$ cat config.mk
export PLATFORM = ihp-sg13g2
export DESIGN_NAME = spram_delay_scheduler
export DESIGN_NICKNAME = d
export VERILOG_FILES = /design/src/rtl/spram_delay_scheduler_pkg.sv /design/src/rtl/spram_delay_scheduler_lrclk_edge.sv /design/src/rtl/spram_delay_scheduler.sv
export SDC_FILE = /design/constraint.sdc
export NUM_CORES = 1
export LEC_CHECK = 0
export BUFFER_PORTS_ARGS = -buffer_cell sg13g2_buf_2
export CAP_MARGIN = 20
export CORE_MARGIN = 20
export CORE_UTILIZATION = 30
export DETAILED_ROUTE_END_ITERATION = 10
export PLACE_DENSITY = 0.56
export REMOVE_ABC_BUFFERS = 1
export SLEW_MARGIN = 20
export SYNTH_ARGS = -nofsm -noshare
export SYNTH_HDL_FRONTEND = slang
export SYNTH_SLANG_ARGS = --single-unit
$ cat constraint.sdc
create_clock -name bclk -period 2.25 [get_ports bclk]
set_input_delay 0.45 -clock bclk [delete_from_list [all_inputs] [get_ports bclk]]
set_output_delay 0.45 -clock bclk [all_outputs]
set_load 0.01 [all_outputs]
$ cat src/rtl/spram_delay_scheduler_pkg.sv
// Shared definitions for the SPRAM delay-line scheduler: state encoding and region sizing.
// No logic, so no latency.
// No flow control.
package spram_delay_scheduler_pkg;

    localparam int LEGAL_BITSIZE = 16;

    typedef enum logic [2:0] {
        ST_CLEAR = 3'd0,
        ST_IDLE  = 3'd1,
        ST_WR    = 3'd2,
        ST_RD    = 3'd3,
        ST_CAP   = 3'd4,
        ST_DONE  = 3'd5
    } sched_state_t;

    // Each channel owns an equal power-of-two slice of the RAM.
    function automatic int reglen_of(input int addrlen, input int nch);
        return addrlen - $clog2(nch);
    endfunction

endpackage

$ cat src/rtl/spram_delay_scheduler_lrclk_edge.sv
// Registers lrclk twice and emits a one-cycle pulse on its rising edge.
// Pulse is high in the first cycle the first flop shows lrclk high.
// No flow control.
module lrclk_edge (
    input  logic clk,
    input  logic reset,
    input  logic lrclk,
    output logic frame_edge
);

    logic lr_q1;
    logic lr_q2;

    always_ff @(posedge clk) begin
        if (reset) begin
            lr_q1 <= 1'b0;
            lr_q2 <= 1'b0;
        end else begin
            lr_q1 <= lrclk;
            lr_q2 <= lr_q1;
        end
    end

    assign frame_edge = lr_q1 & ~lr_q2;

endmodule

$ cat src/rtl/spram_delay_scheduler.sv
// Shares one 16Kx16 SPRAM among NCH delay lines: per frame a write, read and capture slot per channel.
// First write one cycle after the frame edge; rd_data and done land 1+3*NCH cycles after the edge.
// Edges arriving while busy are dropped and flagged in sticky overrun; edges during the clear are ignored.
module spram_delay_scheduler
    import spram_delay_scheduler_pkg::*;
#(
    parameter int BITSIZE = 16,
    parameter int ADDRLEN = 14,
    parameter int NCH     = 4,
    parameter int REGLEN  = reglen_of(ADDRLEN, NCH)
) (
    input  logic                     bclk,
    input  logic                     reset,
    input  logic                     lrclk,
    input  logic [NCH-1:0]           enable,
    input  logic [NCH*REGLEN-1:0]    offset,
    input  logic [NCH*BITSIZE-1:0]   wr_data,
    output logic [NCH*BITSIZE-1:0]   rd_data,
    output logic                     done,
    output logic                     busy,
    output logic                     cleaning,
    output logic                     overrun,
    output logic [ADDRLEN-1:0]       mem_addr,
    output logic [BITSIZE-1:0]       mem_din,
    output logic                     mem_wren,
    input  logic [BITSIZE-1:0]       mem_dout
);

    localparam int              CHW     = (NCH > 1) ? $clog2(NCH) : 1;
    localparam logic [CHW-1:0]  LAST_CH = CHW'(NCH - 1);

    if (BITSIZE != LEGAL_BITSIZE) begin : g_bad_bitsize
        $error("spram_delay_scheduler: BITSIZE must be 16");
    end
    if (NCH < 1 || NCH > 8 || (NCH & (NCH - 1)) != 0) begin : g_bad_nch
        $error("spram_delay_scheduler: NCH must be a power of 2 in 1..8");
    end
    if (REGLEN != reglen_of(ADDRLEN, NCH)) begin : g_bad_reglen
        $error("spram_delay_scheduler: REGLEN must equal ADDRLEN - log2(NCH)");
    end

    sched_state_t        state;
    logic [CHW-1:0]      ch;
    logic [REGLEN-1:0]   wr_ptr;
    logic [BITSIZE-1:0]  wr_buf [NCH];
    logic [BITSIZE-1:0]  rd_buf [NCH];
    logic                frame_edge;

    lrclk_edge u_lrclk_edge (
        .clk        (bclk),
        .reset      (reset),
        .lrclk      (lrclk),
        .frame_edge (frame_edge)
    );

    // Channel number in the top bits keeps every region isolated.
    function automatic logic [ADDRLEN-1:0] slot_addr(input logic [CHW-1:0] c, input logic [REGLEN-1:0] p);
        return (ADDRLEN'(c) << REGLEN) | ADDRLEN'(p);
    endfunction

    always_ff @(posedge bclk) begin
        if (!reset && state == ST_IDLE && frame_edge) begin
            for (int c = 0; c < NCH; c++) wr_buf[c] <= wr_data[c*BITSIZE +: BITSIZE];
        end
        if (!reset && state == ST_CAP) rd_buf[ch] <= mem_dout;
    end

    always_ff @(posedge bclk) begin
        if (reset) begin
            state    <= ST_CLEAR;
            ch       <= '0;
            wr_ptr   <= '0;
            mem_addr <= '0;
            mem_din  <= '0;
            mem_wren <= 1'b1;
            rd_data  <= '0;
            done     <= 1'b0;
            busy     <= 1'b1;
            cleaning <= 1'b1;
            overrun  <= 1'b0;
        end else begin
            done <= 1'b0;
            if (frame_edge && (state inside {ST_WR, ST_RD, ST_CAP, ST_DONE})) overrun <= 1'b1;
            case (state)
                ST_CLEAR: begin
                    // mem_addr doubles as the sweep counter; mem_din stays 0 throughout.
                    if (mem_addr == '1) begin
                        state    <= ST_IDLE;
                        mem_wren <= 1'b0;
                        cleaning <= 1'b0;
                        busy     <= 1'b0;
                    end else begin
                        mem_addr <= mem_addr + 1'b1;
                    end
                end
                ST_IDLE: begin
                    if (frame_edge) begin
                        state    <= ST_WR;
                        ch       <= '0;
                        busy     <= 1'b1;
                        mem_wren <= 1'b1;
                        mem_addr <= slot_addr('0, wr_ptr);
                        mem_din  <= wr_data[BITSIZE-1:0];
                    end
                end
                ST_WR: begin
                    state    <= ST_RD;
                    mem_wren <= 1'b0;
                    mem_addr <= slot_addr(ch, wr_ptr + offset[ch*REGLEN +: REGLEN]);
                end
                ST_RD: begin
                    state <= ST_CAP;
                end
                ST_CAP: begin
                    if (ch == LAST_CH) begin
                        state <= ST_DONE;
                        done  <= 1'b1;
                        // The last channel's capture is still on mem_dout this cycle.
                        for (int c = 0; c < NCH; c++) begin
                            rd_data[c*BITSIZE +: BITSIZE] <= enable[c] ? ((c == NCH - 1) ? mem_dout : rd_buf[c])
                                                                       : wr_buf[c];
                        end
                    end else begin
                        state    <= ST_WR;
                        ch       <= ch + 1'b1;
                        mem_wren <= 1'b1;
                        mem_addr <= slot_addr(ch + 1'b1, wr_ptr);
                        mem_din  <= wr_buf[ch + 1'b1];
                    end
                end
                ST_DONE: begin
                    state  <= ST_IDLE;
                    busy   <= 1'b0;
                    wr_ptr <= wr_ptr + 1'b1;
                end
                default: begin
                    state <= ST_CLEAR;
                end
            endcase
        end
    end

endmodule

Word-level counts from Yosys, hierarchy flattened
Memory sizes are Yosys's and may differ from the RTL's.
Index checks and enable logic that the tools add are counted.

word-level totals
  input bits = 135
  output and inout bits = 99
  logic and storage cells = 83
  register bits after elaboration = 118
  memories = 2
  memory bits (writable) = 128

cells by class
  shift-type cells = 1
  eq/ne operators = 11
  multiplexer cells = 28
  multiply operators = 1
  reduce and logical (&&, ||, !) cells = 18
  $add $sub $neg = 4
  bitwise gates (word level) = 5

memory list
  name    words  bits a word  read ports  clocked after Yosys merged registers in  write ports  line                         RTL
  rd_buf  4      16           3           0                                        1            spram_delay_scheduler.sv:46  logic [BITSIZE-1:0] rd_buf [NCH];
  wr_buf  4      16           5           0                                        4            spram_delay_scheduler.sv:45  logic [BITSIZE-1:0] wr_buf [NCH];

operator list
  cell                                               number
  2-to-1 mux 16 bit                                  6
  one-hot mux 14 bit (4 select lines)                1
  indexed part select 48 x 7 -> 12 bit               1
  2-to-1 mux 14 bit                                  3
  one-hot mux 16 bit (2 select lines)                1
  bitwise OR 14 x 12 -> 14 bit                       2
  one-hot mux 3 bit (6 select lines)                 1
  adder 14 x 1 -> 14 bit (second input constant)     1
  == test 14 bit (second input constant)             1
  adder 12 x 1 -> 12 bit (second input constant)     1
  adder 12 bit                                       1
  2-to-1 mux 3 bit                                   3
  2-to-1 mux 1 bit                                   8
  != test 2 bit (second input constant)              4
  AND reduction 4 bit                                2
  nonzero test 4 bit                                 2
  == test 3 x 2 -> 1 bit (second input constant)     2
  == test 3 bit (second input constant)              2
  AND reduction 2 bit                                3
  AND reduction 3 bit                                2
  logical AND 1 bit                                  4
  multiplier 2 x 2 -> 4 bit (second input constant)  1
  2-to-1 mux 2 bit                                   2
  one-hot mux 1 bit (4 select lines)                 1
  12 further kinds                                   13

Longest topological paths before layout
Gate-level depths: netlist of the first run.

  depth after elaboration = 5
  mapped depth = 15
  gate-level depth less buffers = 10

Cells and area by module
Synthesis of the first run repeated with hierarchy kept, for this count alone.

unflattened totals
  cell total of the unflattened synthesis = 1,207
  area, all modules = 22,049.8 um2

modules (own cells, without submodules)
  module                 sequential area each (um2)  times used  area each (um2)  cells each
  spram_delay_scheduler  11,169.4                    1           21,906.5         1,201
  lrclk_edge             98.0                        1           143.3            6

Worst setup path before layout of the first run
Ideal clock, no wire load.

  kind = input port to flip-flop
  start point = in offset[12]
  end point = reg mem_addr[10]
  stages = 10
  library setup time = 0.139 ns
  buffers on the path = 0
  path slack = 0.288 ns
  arrival time = 1.824 ns
  required time = 2.111 ns
  cell sequence = mux2_1 a221oi_1 nor2_1 o21ai_1 a21oi_2 or3_1 a221oi_1 a221oi_1 mux2_1 a221oi_1

on the way
  cells in the longest elaborated chain, start to end = 4

ends and longest elaborated chain
  element                               line                          RTL
  from (decl)                           spram_delay_scheduler.sv:16   input logic [NCH*REGLEN-1:0] offset,
  indexed part select 48 x 7 -> 12 bit  spram_delay_scheduler.sv:109  mem_addr <= slot_addr(ch, wr_ptr + offset[ch*REGLEN +: REGLEN]);
  adder 12 bit                          spram_delay_scheduler.sv:109
  bitwise OR 14 x 12 -> 14 bit          spram_delay_scheduler.sv:58   return (ADDRLEN'(c) << REGLEN) | ADDRLEN'(p);
  one-hot mux 14 bit (4 select lines)   spram_delay_scheduler.sv:84   case (state)
  to (signal assigned)                  spram_delay_scheduler.sv:93   mem_addr <= mem_addr + 1'b1;
  to (signal assigned)                  spram_delay_scheduler.sv:102  mem_addr <= slot_addr('0, wr_ptr);
  to (signal assigned)                  spram_delay_scheduler.sv:109
  to (decl)                             spram_delay_scheduler.sv:23   output logic [ADDRLEN-1:0] mem_addr,

No other way between the ends.
A chain may end at the register's enable or synchronous reset.

Worst setup path after layout of the first run
  start point = reg mem_addr[3]
  end point = reg mem_addr[5]

on the way
  cells in the longest elaborated chain, start to end = 3
  elaborated cells on any way between the ends = 6
  those cells by class = 1 x add/sub; 2 x eq/ne; 2 x mux; 1 x reduce/logical

ends and longest elaborated chain
  element                                                                     line
  adder 14 x 1 -> 14 bit or == test 14 bit (tied branches)                    spram_delay_scheduler.sv:93, spram_delay_scheduler.sv:87
  2-to-1 mux 14 bit or != test 2 bit (tied branches)                          -
  one-hot mux 14 bit (4 select lines) or AND reduction 4 bit (tied branches)  -

Parallel ways exist; a longest one is shown, timed or not. The select of a mux whose other input is x is not followed.

==> results.ini, run 1 <==
[critical_path]
slowest_stage=nand4_1
path_cells=and4_1 -> and4_1 -> nand4_1 -> nor3_2 -> nand4_1 -> nand2b_1 -> buf_2 -> o21ai_1 -> o21ai_1 -> and2_1
reg2reg_from=mem_addr[3]
reg2reg_depth=10
cp.arrival_ns=2.27
worst-path-max-fanout=8
max_stage_delay_ns=0.26
r2r_slack_ns=0.16
crit_path_end_kind=flip-flop
crit_required_ns=2.43
r2r_end=mem_addr[5]
cp-start-kind=flip-flop
path_class=flip-flop to flip-flop

[sta]
tightest_slew_ns=0.908
finClkSkew_ns=0.00790
min_period_ns=2.09
slew_viol_final=0
rsz0062_at_grt=false
setup_ws_ns=0.156
fanout_violations=0
final_hold_viol_count=0
holdWs_ns=0.269
finalCritPeriodShare_pct=93.1
fmaxAchievable_ghz=0.478
setup_viol=0
relSlewSlack_pct=63.8

[placement]
place_congestion=0.558
place_area_sq_um=25400
dp_hpwl_mm=44.4
post-place-ws_ns=-0.0671
io_buffers=233

[layout]
nets=1833
area_delta_synth_final_pct=26.5
final_area_sq_um=27100
seqCellArea_sq_um=11300
num_antenna_cells=0
multi_input_area_sq_um=9270
drive_gt1_share_pct=17.5
fillCellCount=4459

[power]
p_int_w=0.00831
power.leakage_nw=2850
power.density_nw_per_um2=364
peakVddDrop_v=0.00581
p_sw_share_pct=15.9
seqPwrFrac_pct=58.6
pwr-share-comb_pct=4.6
switching_power_w=0.00157
pwr-share-clk_pct=36.8

[yosys]
yosysMostFrequentCell=dfrbpq_1
yosys_warnings=1
synth_comb_area_leader=simple AND/OR/NAND/NOR gates
synth-xor-area-share_pct=2.10
synth_cells=1165
ys_ff_latch=230
yosys-top-cells-count=dfrbpq_1, nor2_1, mux2_1
yosysTopAreaCellShare_pct=52.5
synth-simple-area-share_pct=15.7
synth.largest_area_cell=dfrbpq_1
synth_flop_cell=dfrbpq_1
synthesis.area_sq_um=21400
synth_compound_area_share_pct=10.6
yosysSeqAreaShare_pct=52.5
muxShareOfSynthArea_pct=14.8
yosys-top-cells-area=dfrbpq_1, mux2_1, mux4_1
avgSynthCellArea_sq_um=18.4
yosysUniqueCellTypes=36

[die]
taps=0
core_area_sq_um=70600
io-pin-count=234
dieArea_sq_um=94500
start_util_pct=30.4
die_x_um=307
fp.dieH_um=307
row_count=70

[global_route]
grt_max_degree=9
track_usage_pct=7.46
antenna_found_initial=0
first_global_vias=10100
grt_pass1_wl_mm=78.6
gr-total-overflow=0

[worst_hold_path]
min_path_cells=1
hold_end=u_lrclk_edge.lr_q2
hp-class=flip-flop to flip-flop
hp-start=u_lrclk_edge.lr_q1

[clock_tree]
cts_buffers=38
cts_tree=done
root_buffer=buf_8
ctsHoldBuffers=0
clkSlewWorstSetupHoldPaths_ns=0.03
cts_buffer_depth=3
cts.sinks=230
clk_latency_ns=0.29
h-tree-depth=3

[routing]
drt-initial-drc-count=425
wire_per_inst_um=32.2
vias=9314
drc=0
ant_nets=0
metal3_length_mm=26.9
dr.pass1.iters=4
viasPerCell=5.48
drt-metal2-wl_mm=27.2
wl_mm=54.7
wl_metal4_um=612

[run]
maxCapViolations=0

[outcome]
status=finished, final reports clean

## layout by cell type, fill, tap and decap left out, types with 3 or more instances in the layout
master | Yosys | layout
nand2_1 | 100 | 100
a221oi_1 | 27 | 27
and4_1 | 3 | 3
o21ai_1 | 104 | 104
dfrbpq_1 | 230 | 228
buf_2 | 6 | 242
nor3_1 | 32 | 32
xnor2_1 | 17 | 17
nand2b_1 | 9 | 9
xor2_1 | 14 | 14
and2_1 | 23 | 23
mux4_1 | 28 | 28
tiehi | 1 | 230
buf_1 | 86 | 112
or2_1 | 5 | 5
buf_8 | 1 | 13
nor2b_1 | 77 | 77
a21o_1 | 4 | 4
mux2_1 | 115 | 115
a21oi_1 | 84 | 84
nand3_1 | 15 | 15
buf_16 | 1 | 32
inv_1 | 22 | 22
nand4_1 | 3 | 3
a22oi_1 | 10 | 10
nor2_1 | 132 | 132
## worst max-delay path by stage
| stage | depth (start not counted) | to | slack (ns) | from |
|---|---|---|---|---|
| after floorplan | 5 | rd_data[0] | -1.94 | ch[0] |
| final | 10 | mem_addr[5] | 0.16 | mem_addr[3] |
| after detailed placement | 11 | mem_addr[10] | -0.07 | offset[37] |
| after global routing | 11 | mem_addr[10] | 0.005 | ch[1] |
| after CTS | 10 | mem_addr[10] | 0.03 | ch[0] |
| after global placement | 11 | mem_addr[10] | -0.002 | offset[37] |
## cells by family after synthesis
kind of cell	count (synthesis)
other	1
multiplexers	144
AO/OA/AOI/OAI	230
buffers and inverters	118
flip-flops	230
XOR/XNOR	31
AND/OR/NAND/NOR	411
## power groups by stage
stage | clock network (W) | registers (W) | logic [W]
after global routing | 0.00384 | 0.00580 | 0.000507
after CTS | 0.00369 | 0.00579 | 0.000454
after detailed placement | 0 | 0.00584 | 0.000452
after global placement | 0 | 0.00583 | 0.000448
final | 0.00363 | 0.00579 | 0.000456
after floorplan | 0 | 0.00580 | 0.000252
## registers in the layout, summed over array words and instances, names as in the netlist, 2 cells and up
signal,count
mem_din,16
rd_buf,48
wr_ptr,12
state,3
wr_buf,64
mem_addr,14
ch,2
rd_data,64
## final cells by class
| cell class | instances | share of cell area, % |
|---|---|---|
| sequential | 230 | 41.5 |
| multi-input combinational | 816 | 34.2 |
| timing repair buffer | 360 | 11.5 |
| tie | 230 | 6.15 |
| clock buffer | 41 | 6.13 |
| inverter | 22 | 0.441 |
| clock inverter | 1 | 0.0267 |
## worst max-delay path, delay by kind of cell (launching register included)
kind	cells	cell delay, ns
and+or+nand+nor	7	1.43
AOI/OAI and AO/OA	2	0.14
DFF	1	0.23
buffers and inverters	1	0.19
## stage by stage
step	power [W]	setup TNS, ns	cells	utilization (%)
2_1_floorplan	0.00605	-214.77	1298	-
3_3_place_gp	0.00628	-0.00151	1656	36.0
3_5_place_dp	0.00629	-0.0671	1656	36.0
4_1_cts	0.00994	0	1698	38.4
5_1_grt	0.0102	0	1700	38.4
6_report	0.00988	0	1700	38.4
## per-layer routing
metal / up-vias / GRT usage (%) / share of wire (%)
Metal1: 5088 / - / -
Metal2: 4135 / 17.0 / 50
Metal3: 91 / 13.2 / 49
Metal4: 0 / 0 / 1.1
Metal5: - / 0 / 0
## timing repair
item,in CTS,in global routing
setup buffers,0,2
pin swaps,0,1
gates resized for setup,1,2
setup endpoints to repair,1,3
gates cloned,0,0
No activity file was read; power rests on OpenSTA's default activity.
==> run 2: changes to the inputs <==
--- a/config.mk
+++ b/config.mk
@@ -10,7 +10,7 @@
 export CORE_MARGIN = 20
 export CORE_UTILIZATION = 30
 export DETAILED_ROUTE_END_ITERATION = 10
-export PLACE_DENSITY = 0.56
+export PLACE_DENSITY = 0.58
 export REMOVE_ABC_BUFFERS = 1
 export SLEW_MARGIN = 20
 export SYNTH_ARGS = -nofsm -noshare
==> constraint.sdc (replaced) <==
create_clock -name bclk -period 1.75 [get_ports bclk]
set_input_delay 0.35 -clock bclk [delete_from_list [all_inputs] [get_ports bclk]]
set_output_delay 0.35 -clock bclk [all_outputs]
set_load 0.01 [all_outputs]
==> run 2 against run 1 <==
- the flow now finishes with violations (setup timing)
- sequential power rose by 29%
- count of clock-buffer cells in the layout did not move
- clock skew grew 0.0014 ns
- final cell count is 6.6% higher
- clock power grew 28%
- setup slack lost 0.38 ns
- non-clock buffer count increased by 112
- global-route usage about the same
- largest cell class unchanged
- highest routed layer unchanged
==> results.ini, run 2 (synthesized netlist as in run 1, its figures left out) <==
[sta]
finClkSkew_ns=0.00927  ; +0.00137 ns
final_hold_viol_count=0  ; unchanged
finalCritPeriodShare_pct=113  ; +20 points
min_period_ns=1.97  ; -0.122 ns
fmaxAchievable_ghz=0.507  ; +6.2%
tightest_slew_ns=0.261  ; -0.647 ns
relSlewSlack_pct=89.6  ; +26 points
tns_ns=-1.06  ; -1.06 ns
setup_viol=7  ; +7
slew_viol_final=0  ; unchanged
setup_ws_ns=-0.222  ; -0.378 ns
fanout_violations=0  ; unchanged
rsz0062_at_grt=true

[global_route]
track_usage_pct=7.49  ; +0.025 points
first_global_vias=10400  ; +3.4%
grt_max_degree=9  ; unchanged
grt_pass1_wl_mm=80.0  ; +1.7%
antenna_found_initial=0  ; unchanged
gr-total-overflow=0  ; unchanged

[layout]
fillCellCount=4396  ; -1.4%
top_regs=rd_data x64, wr_buf x64, rd_buf x48
nets=1945  ; +6.1%
layout_commonest_cell=buf_2
final_area_sq_um=28400  ; +4.6%
drive_gt1_share_pct=20.3  ; +2.8 points
area_delta_synth_final_pct=32.4
num_antenna_cells=0  ; unchanged
mostFrequentLayoutCells=buf_2, tiehi, dfrbpq_1
utilization_pct=40.2  ; +1.8 points

[worst_hold_path]
hp-class=input pin to flip-flop
hold_end=u_lrclk_edge.lr_q1
hp-start=lrclk
min_path_cells=2  ; +1

[die]
core_area_sq_um=70600  ; unchanged
start_util_pct=30.4  ; unchanged
die_x_um=307  ; unchanged
row_count=70  ; unchanged
dieArea_sq_um=94500  ; unchanged
taps=0  ; unchanged
fp.dieH_um=307  ; unchanged
io-pin-count=234  ; unchanged

[critical_path]
r2r_end=mem_addr[10]
crit_start=ch[1]
path_cells=mux2_2 -> buf_1 -> a22oi_1 -> o21ai_1 -> o21ai_1 -> a21oi_2 -> or3_1 -> a221oi_1 -> buf_2 -> a221oi_1 -> mux2_1 -> a221oi_1
path_class=flip-flop to flip-flop
reg2reg_depth=12  ; +2
worst-path-max-fanout=6  ; -2
r2r_slack_ns=-0.22  ; -0.38 ns
cp.arrival_ns=2.13  ; -0.14 ns
cp-start-kind=flip-flop
crit_path_end_kind=flip-flop
cp_common_cell=a221oi_1
slowest_stage=dfrbpq_2
crit_required_ns=1.91  ; -0.52 ns
max_stage_delay_ns=0.22  ; -0.04 ns
reg2reg_from=ch[1]

[power]
power.density_nw_per_um2=448  ; +23%
total_power_w=0.0127  ; +29%
power.leakage_nw=2790  ; -2.0%
peakVddDrop_v=0.00642  ; +10%

[placement]
place_area_sq_um=26200  ; +3.1%
io_buffers=233  ; unchanged
dp_hpwl_mm=44.6  ; +0.57%
place_congestion=0.549  ; -1.7%

[clock_tree]
root_buffer=buf_8
clkSlewWorstSetupHoldPaths_ns=0.03  ; about the same
cts_buffers=38  ; unchanged
clk_latency_ns=0.30  ; about the same
cts.sinks=230  ; unchanged
cts_tree=done
cts_buffer_depth=3  ; unchanged
ctsHoldBuffers=0  ; unchanged
h-tree-depth=3  ; unchanged

[routing]
wl_mm=55.4  ; +1.2%
wire_per_inst_um=30.5  ; -5.1%
ant_nets=0  ; unchanged
drt-initial-drc-count=406  ; -4.5%
vias=9801  ; +5.2%
drc=0  ; unchanged
viasPerCell=5.41  ; -1.3%
dr.pass1.iters=4  ; unchanged

[outcome]
violations=setup timing
status=finished, violations left

[run]
maxCapViolations=0  ; unchanged

==> run 2: cell types whose count changed in the layout (fill, tap and decap cells not counted), moves of 4 or more <==
cell	previous run	this run
a21oi_1	84	80
buf_1	112	175
buf_4	2	6
nor3_1	32	27
nand2_2	0	5
buf_8	13	28
nor3_2	2	7
buf_2	242	272
a21oi_2	1	5
nand2_1	100	95
==> run 2: repair_timing <==
action,4_1_cts,5_1_grt
hold endpoints to repair,0,0
gates cloned,0,0
pin swaps,20,30
setup buffers,14,18
setup endpoints to repair,45,52
resized for setup,17,38
==> run 2: where the power goes <==
group          switching [W]  internal, W  total, W
registers          0.0000988      0.00735   0.00745
clock network        0.00162      0.00303   0.00466
logic               0.000286     0.000320  0.000605
==> run 2: layout make-up <==
| cell class | instances | area (sq um) | share of cell area [%] |
|---|---|---|---|
| Timing Repair Buffer | 472 | 4270 | 15.1 |
| Inverter | 22 | 120 | 0.422 |
| Clock inverter | 1 | 7.26 | 0.0256 |
| Clock buffer | 41 | 1660 | 5.86 |
| Sequential cell | 230 | 11300 | 39.7 |
| Tie cell | 230 | 1670 | 5.88 |
| Multi-Input combinational cell | 816 | 9380 | 33.0 |
==> run 2: stage by stage <==
stage / instances / hold slack, ns / setup WS, ns
5_1_grt: 1812 / 0.187 / -0.337
3_3_place_gp: 1742 / 0.263 / -0.346
3_5_place_dp: 1742 / 0.271 / -0.430
4_1_cts: 1797 / 0.193 / -0.203
2_1_floorplan: 1298 / 0.251 / -2.44
6_report: 1812 / 0.219 / -0.222
==> run 2: how the worst max path moves through the flow <==
stage,end,cells past startpoint,slack [ns]
floorplan,rd_data[0],5,-2.44
global placement,mem_addr[10],12,-0.35
detailed placement,mem_addr[10],12,-0.43
CTS,mem_addr[10],12,-0.20
global route,mem_addr[10],14,-0.34
finish,mem_addr[10],12,-0.22
==> run 2: worst max-delay path, delay by kind of cell, from the launching register on <==
family,cells,cell delay (ns)
AO/OA/AOI/OAI,7,0.91
multiplexers,2,0.35
flip-flops,1,0.22
buffers and inverters,2,0.19
AND/OR/NAND/NOR,1,0.16
==> run 2: layer usage <==
layer / vias to the layer above / wire length [um] / GRT usage [%] / part of all wire (%)
Metal1: 5318 / - / - / -
Metal2: 4377 / 28400 / 17.2 / 51
Metal3: 106 / 26400 / 13.1 / 48
Metal5: - / 0 / 0 / 0
Metal4: 0 / 540 / 0.0227 / 0.98
==> run 3: changes to the inputs <==
--- a/config.mk
+++ b/config.mk
@@ -10,9 +10,10 @@
 export CORE_MARGIN = 20
 export CORE_UTILIZATION = 30
 export DETAILED_ROUTE_END_ITERATION = 10
-export PLACE_DENSITY = 0.58
+export PLACE_DENSITY = 0.56
 export REMOVE_ABC_BUFFERS = 1
 export SLEW_MARGIN = 20
 export SYNTH_ARGS = -nofsm -noshare
 export SYNTH_HDL_FRONTEND = slang
 export SYNTH_SLANG_ARGS = --single-unit
+export TNS_END_PERCENT = 50
==> constraint.sdc (replaced) <==
create_clock -name bclk -period 2.05 [get_ports bclk]
set_input_delay 0.41 -clock bclk [delete_from_list [all_inputs] [get_ports bclk]]
set_output_delay 0.41 -clock bclk [all_outputs]
set_load 0.01 [all_outputs]
==> run 3 against run 2 <==
- the run still ends with setup timing unresolved
- die area stayed put
- sequential share of layout area is 1.3 points higher
- clock power is 14% lower
- sequential cell count stayed put
- critical path type unchanged
- largest cell class unchanged
==> results.ini, run 3 (synthesized netlist as in run 1, its figures left out) <==
[critical_path]
cp-start-kind=flip-flop
crit_path_end_kind=flip-flop
worst-path-max-fanout=7  ; +1
critPathCapture=mem_addr[10]
crit_cells=12  ; unchanged
reg2reg_from=ch[1]
path_class=flip-flop to flip-flop
path_cells=mux2_1 -> buf_1 -> a221oi_1 -> buf_2 -> nor2_1 -> o21ai_1 -> nand2_1 -> a221oi_1 -> or2_2 -> a221oi_1 -> mux2_1 -> a221oi_1
r2r_slack_ns=-0.02  ; +0.20 ns
max_stage_delay_ns=0.24  ; +0.02 ns
reg2reg_depth=12  ; unchanged
crit_required_ns=2.20  ; +0.29 ns
r2r_end=mem_addr[10]
crit_start=ch[1]
cp.arrival_ns=2.22  ; +0.09 ns
slowest_stage=dfrbpq_2
crit_family=compound AO/OA/AOI/OAI gates
cp_common_cell=a221oi_1
path_buf_inv=2  ; unchanged

[die]
taps=0  ; unchanged
io-pin-count=234  ; unchanged
core_area_sq_um=70600  ; unchanged
fp.dieH_um=307  ; unchanged
start_util_pct=30.4  ; unchanged
row_count=70  ; unchanged
dieArea_sq_um=94500  ; unchanged
die_x_um=307  ; unchanged

[sta]
finalCritPeriodShare_pct=101  ; -12 points
final_hold_viol_count=0  ; unchanged
setup_ws_ns=-0.0174  ; +0.204 ns
min_period_ns=2.07  ; +0.0955 ns
rsz0062_at_grt=true
holdWs_ns=0.272  ; +0.0528 ns
relSlewSlack_pct=81.7  ; -7.8 points
finClkSkew_ns=0.00936  ; +0.0000927 ns
slew_viol_final=0  ; unchanged
fmaxAchievable_ghz=0.484  ; -4.6%
setup_viol=1  ; -6
tns_ns=-0.0174  ; +1.04 ns
tightest_slew_ns=0.458  ; +0.196 ns
fanout_violations=0  ; unchanged

[clock_tree]
cts_buffers=38  ; unchanged
cts.sinks=230  ; unchanged
clkSlewWorstSetupHoldPaths_ns=0.03  ; about the same
clk_latency_ns=0.30  ; about the same
cts_buffer_depth=3  ; unchanged
h-tree-depth=3  ; unchanged
root_buffer=buf_8
cts_tree=done

[placement]
io_buffers=233  ; unchanged
place_congestion=0.562  ; +2.4%
numPlacedInstances=1680  ; -3.6%
dp_hpwl_mm=44.8  ; +0.44%

[layout]
top_regs=rd_data x64, wr_buf x64, rd_buf x48
layout_commonest_cell=buf_2
area_delta_synth_final_pct=28.0
nets=1868  ; -4.0%
multi_input_area_sq_um=9290  ; -0.91%
finalNonFillerCells=1735  ; -4.2%
mostFrequentLayoutCells=buf_2, tiehi, dfrbpq_1
fillCellCount=4447  ; +1.2%
drive_gt1_share_pct=18.0  ; -2.3 points
num_antenna_cells=0  ; unchanged
seqCellArea_sq_um=11300  ; about the same
utilization_pct=38.9  ; -1.3 points

[routing]
wire_per_inst_um=32.2  ; +5.5%
wl_mm=55.9  ; +1.0%
ant_nets=0  ; unchanged
drc=0  ; unchanged
vias=9655  ; -1.5%
dr.pass1.iters=5  ; +1
viasPerCell=5.56  ; +2.9%
drt-initial-drc-count=406  ; unchanged

[global_route]
grt_max_degree=9  ; unchanged
grt_pass1_wl_mm=80.4  ; +0.48%
first_global_vias=10400  ; -0.44%
gr-total-overflow=0  ; unchanged
track_usage_pct=7.63  ; +0.15 points
antenna_found_initial=0  ; unchanged

[power]
power.density_nw_per_um2=396  ; -12%
peakVddDrop_v=0.00824  ; +28%
power.leakage_nw=2830  ; +1.4%

[outcome]
violations=setup timing
status=finished, violations left

[worst_hold_path]
hp-class=input pin to flip-flop

[run]
maxCapViolations=0  ; unchanged

run 3: timing repair:
item,in CTS,in global routing
setup buffers,1,14
endpoints found under the setup margin,16,30
hold buffers,0,0
pin swaps,1,21
resized for setup,1,5
run 3: final cells by class:
class                      instances  area share (%)
clock inverter                     1          0.0264
tie                              230            6.08
inverter                          22           0.436
timing repair buffer             395            12.5
clock buffer                      41            6.06
multi-input combinational        816            33.8
sequential                       230            41.1
run 3: power by group:
group / total (W) / internal (W) / switching [W]
Sequential: 0.00636 / 0.00627 / 0.0000858
Combinational: 0.000505 / 0.000265 / 0.000240
Clock: 0.00400 / 0.00259 / 0.00141
Total: 0.0109 / 0.00912 / 0.00173
run 3: through the flow:
step                setup slack (ns)  total power (W)  instance area, sq um
floorplan                      -2.14          0.00664                 22300
global placement             -0.0605          0.00690                 25600
detailed placement            -0.162          0.00690                 25600
CTS                           0.0276           0.0109                 27300
global route                  -0.206           0.0111                 27500
finish                       -0.0174           0.0109                 27500
run 3: worst min path at each step:
stage / from / to / cells past startpoint
6_report: lrclk / u_lrclk_edge.lr_q1 / 2
5_1_grt: lrclk / u_lrclk_edge.lr_q1 / 2
4_1_cts: lrclk / u_lrclk_edge.lr_q1 / 2
3_5_place_dp: u_lrclk_edge.lr_q1 / u_lrclk_edge.lr_q2 / 1
3_3_place_gp: u_lrclk_edge.lr_q1 / u_lrclk_edge.lr_q2 / 1
2_1_floorplan: u_lrclk_edge.lr_q1 / u_lrclk_edge.lr_q2 / 1
run 3: routing by layer:
layer	up-vias	wire length, um	track usage, %
Metal1	5157	-	-
Metal2	4384	27700	17.2
Metal3	114	27500	13.7
Metal4	0	744	0.0181
Metal5	-	0	0
run 3: worst register-to-register path, stage by stage (launching register included):
cell	delay (ns)
dfrbpq_2	0.24
mux2_1	0.19
buf_1	0.07
a221oi_1	0.14
buf_2	0.14
nor2_1	0.06
o21ai_1	0.17
nand2_1	0.14
a221oi_1	0.23
or2_2	0.15
a221oi_1	0.10
mux2_1	0.15
a221oi_1	0.15
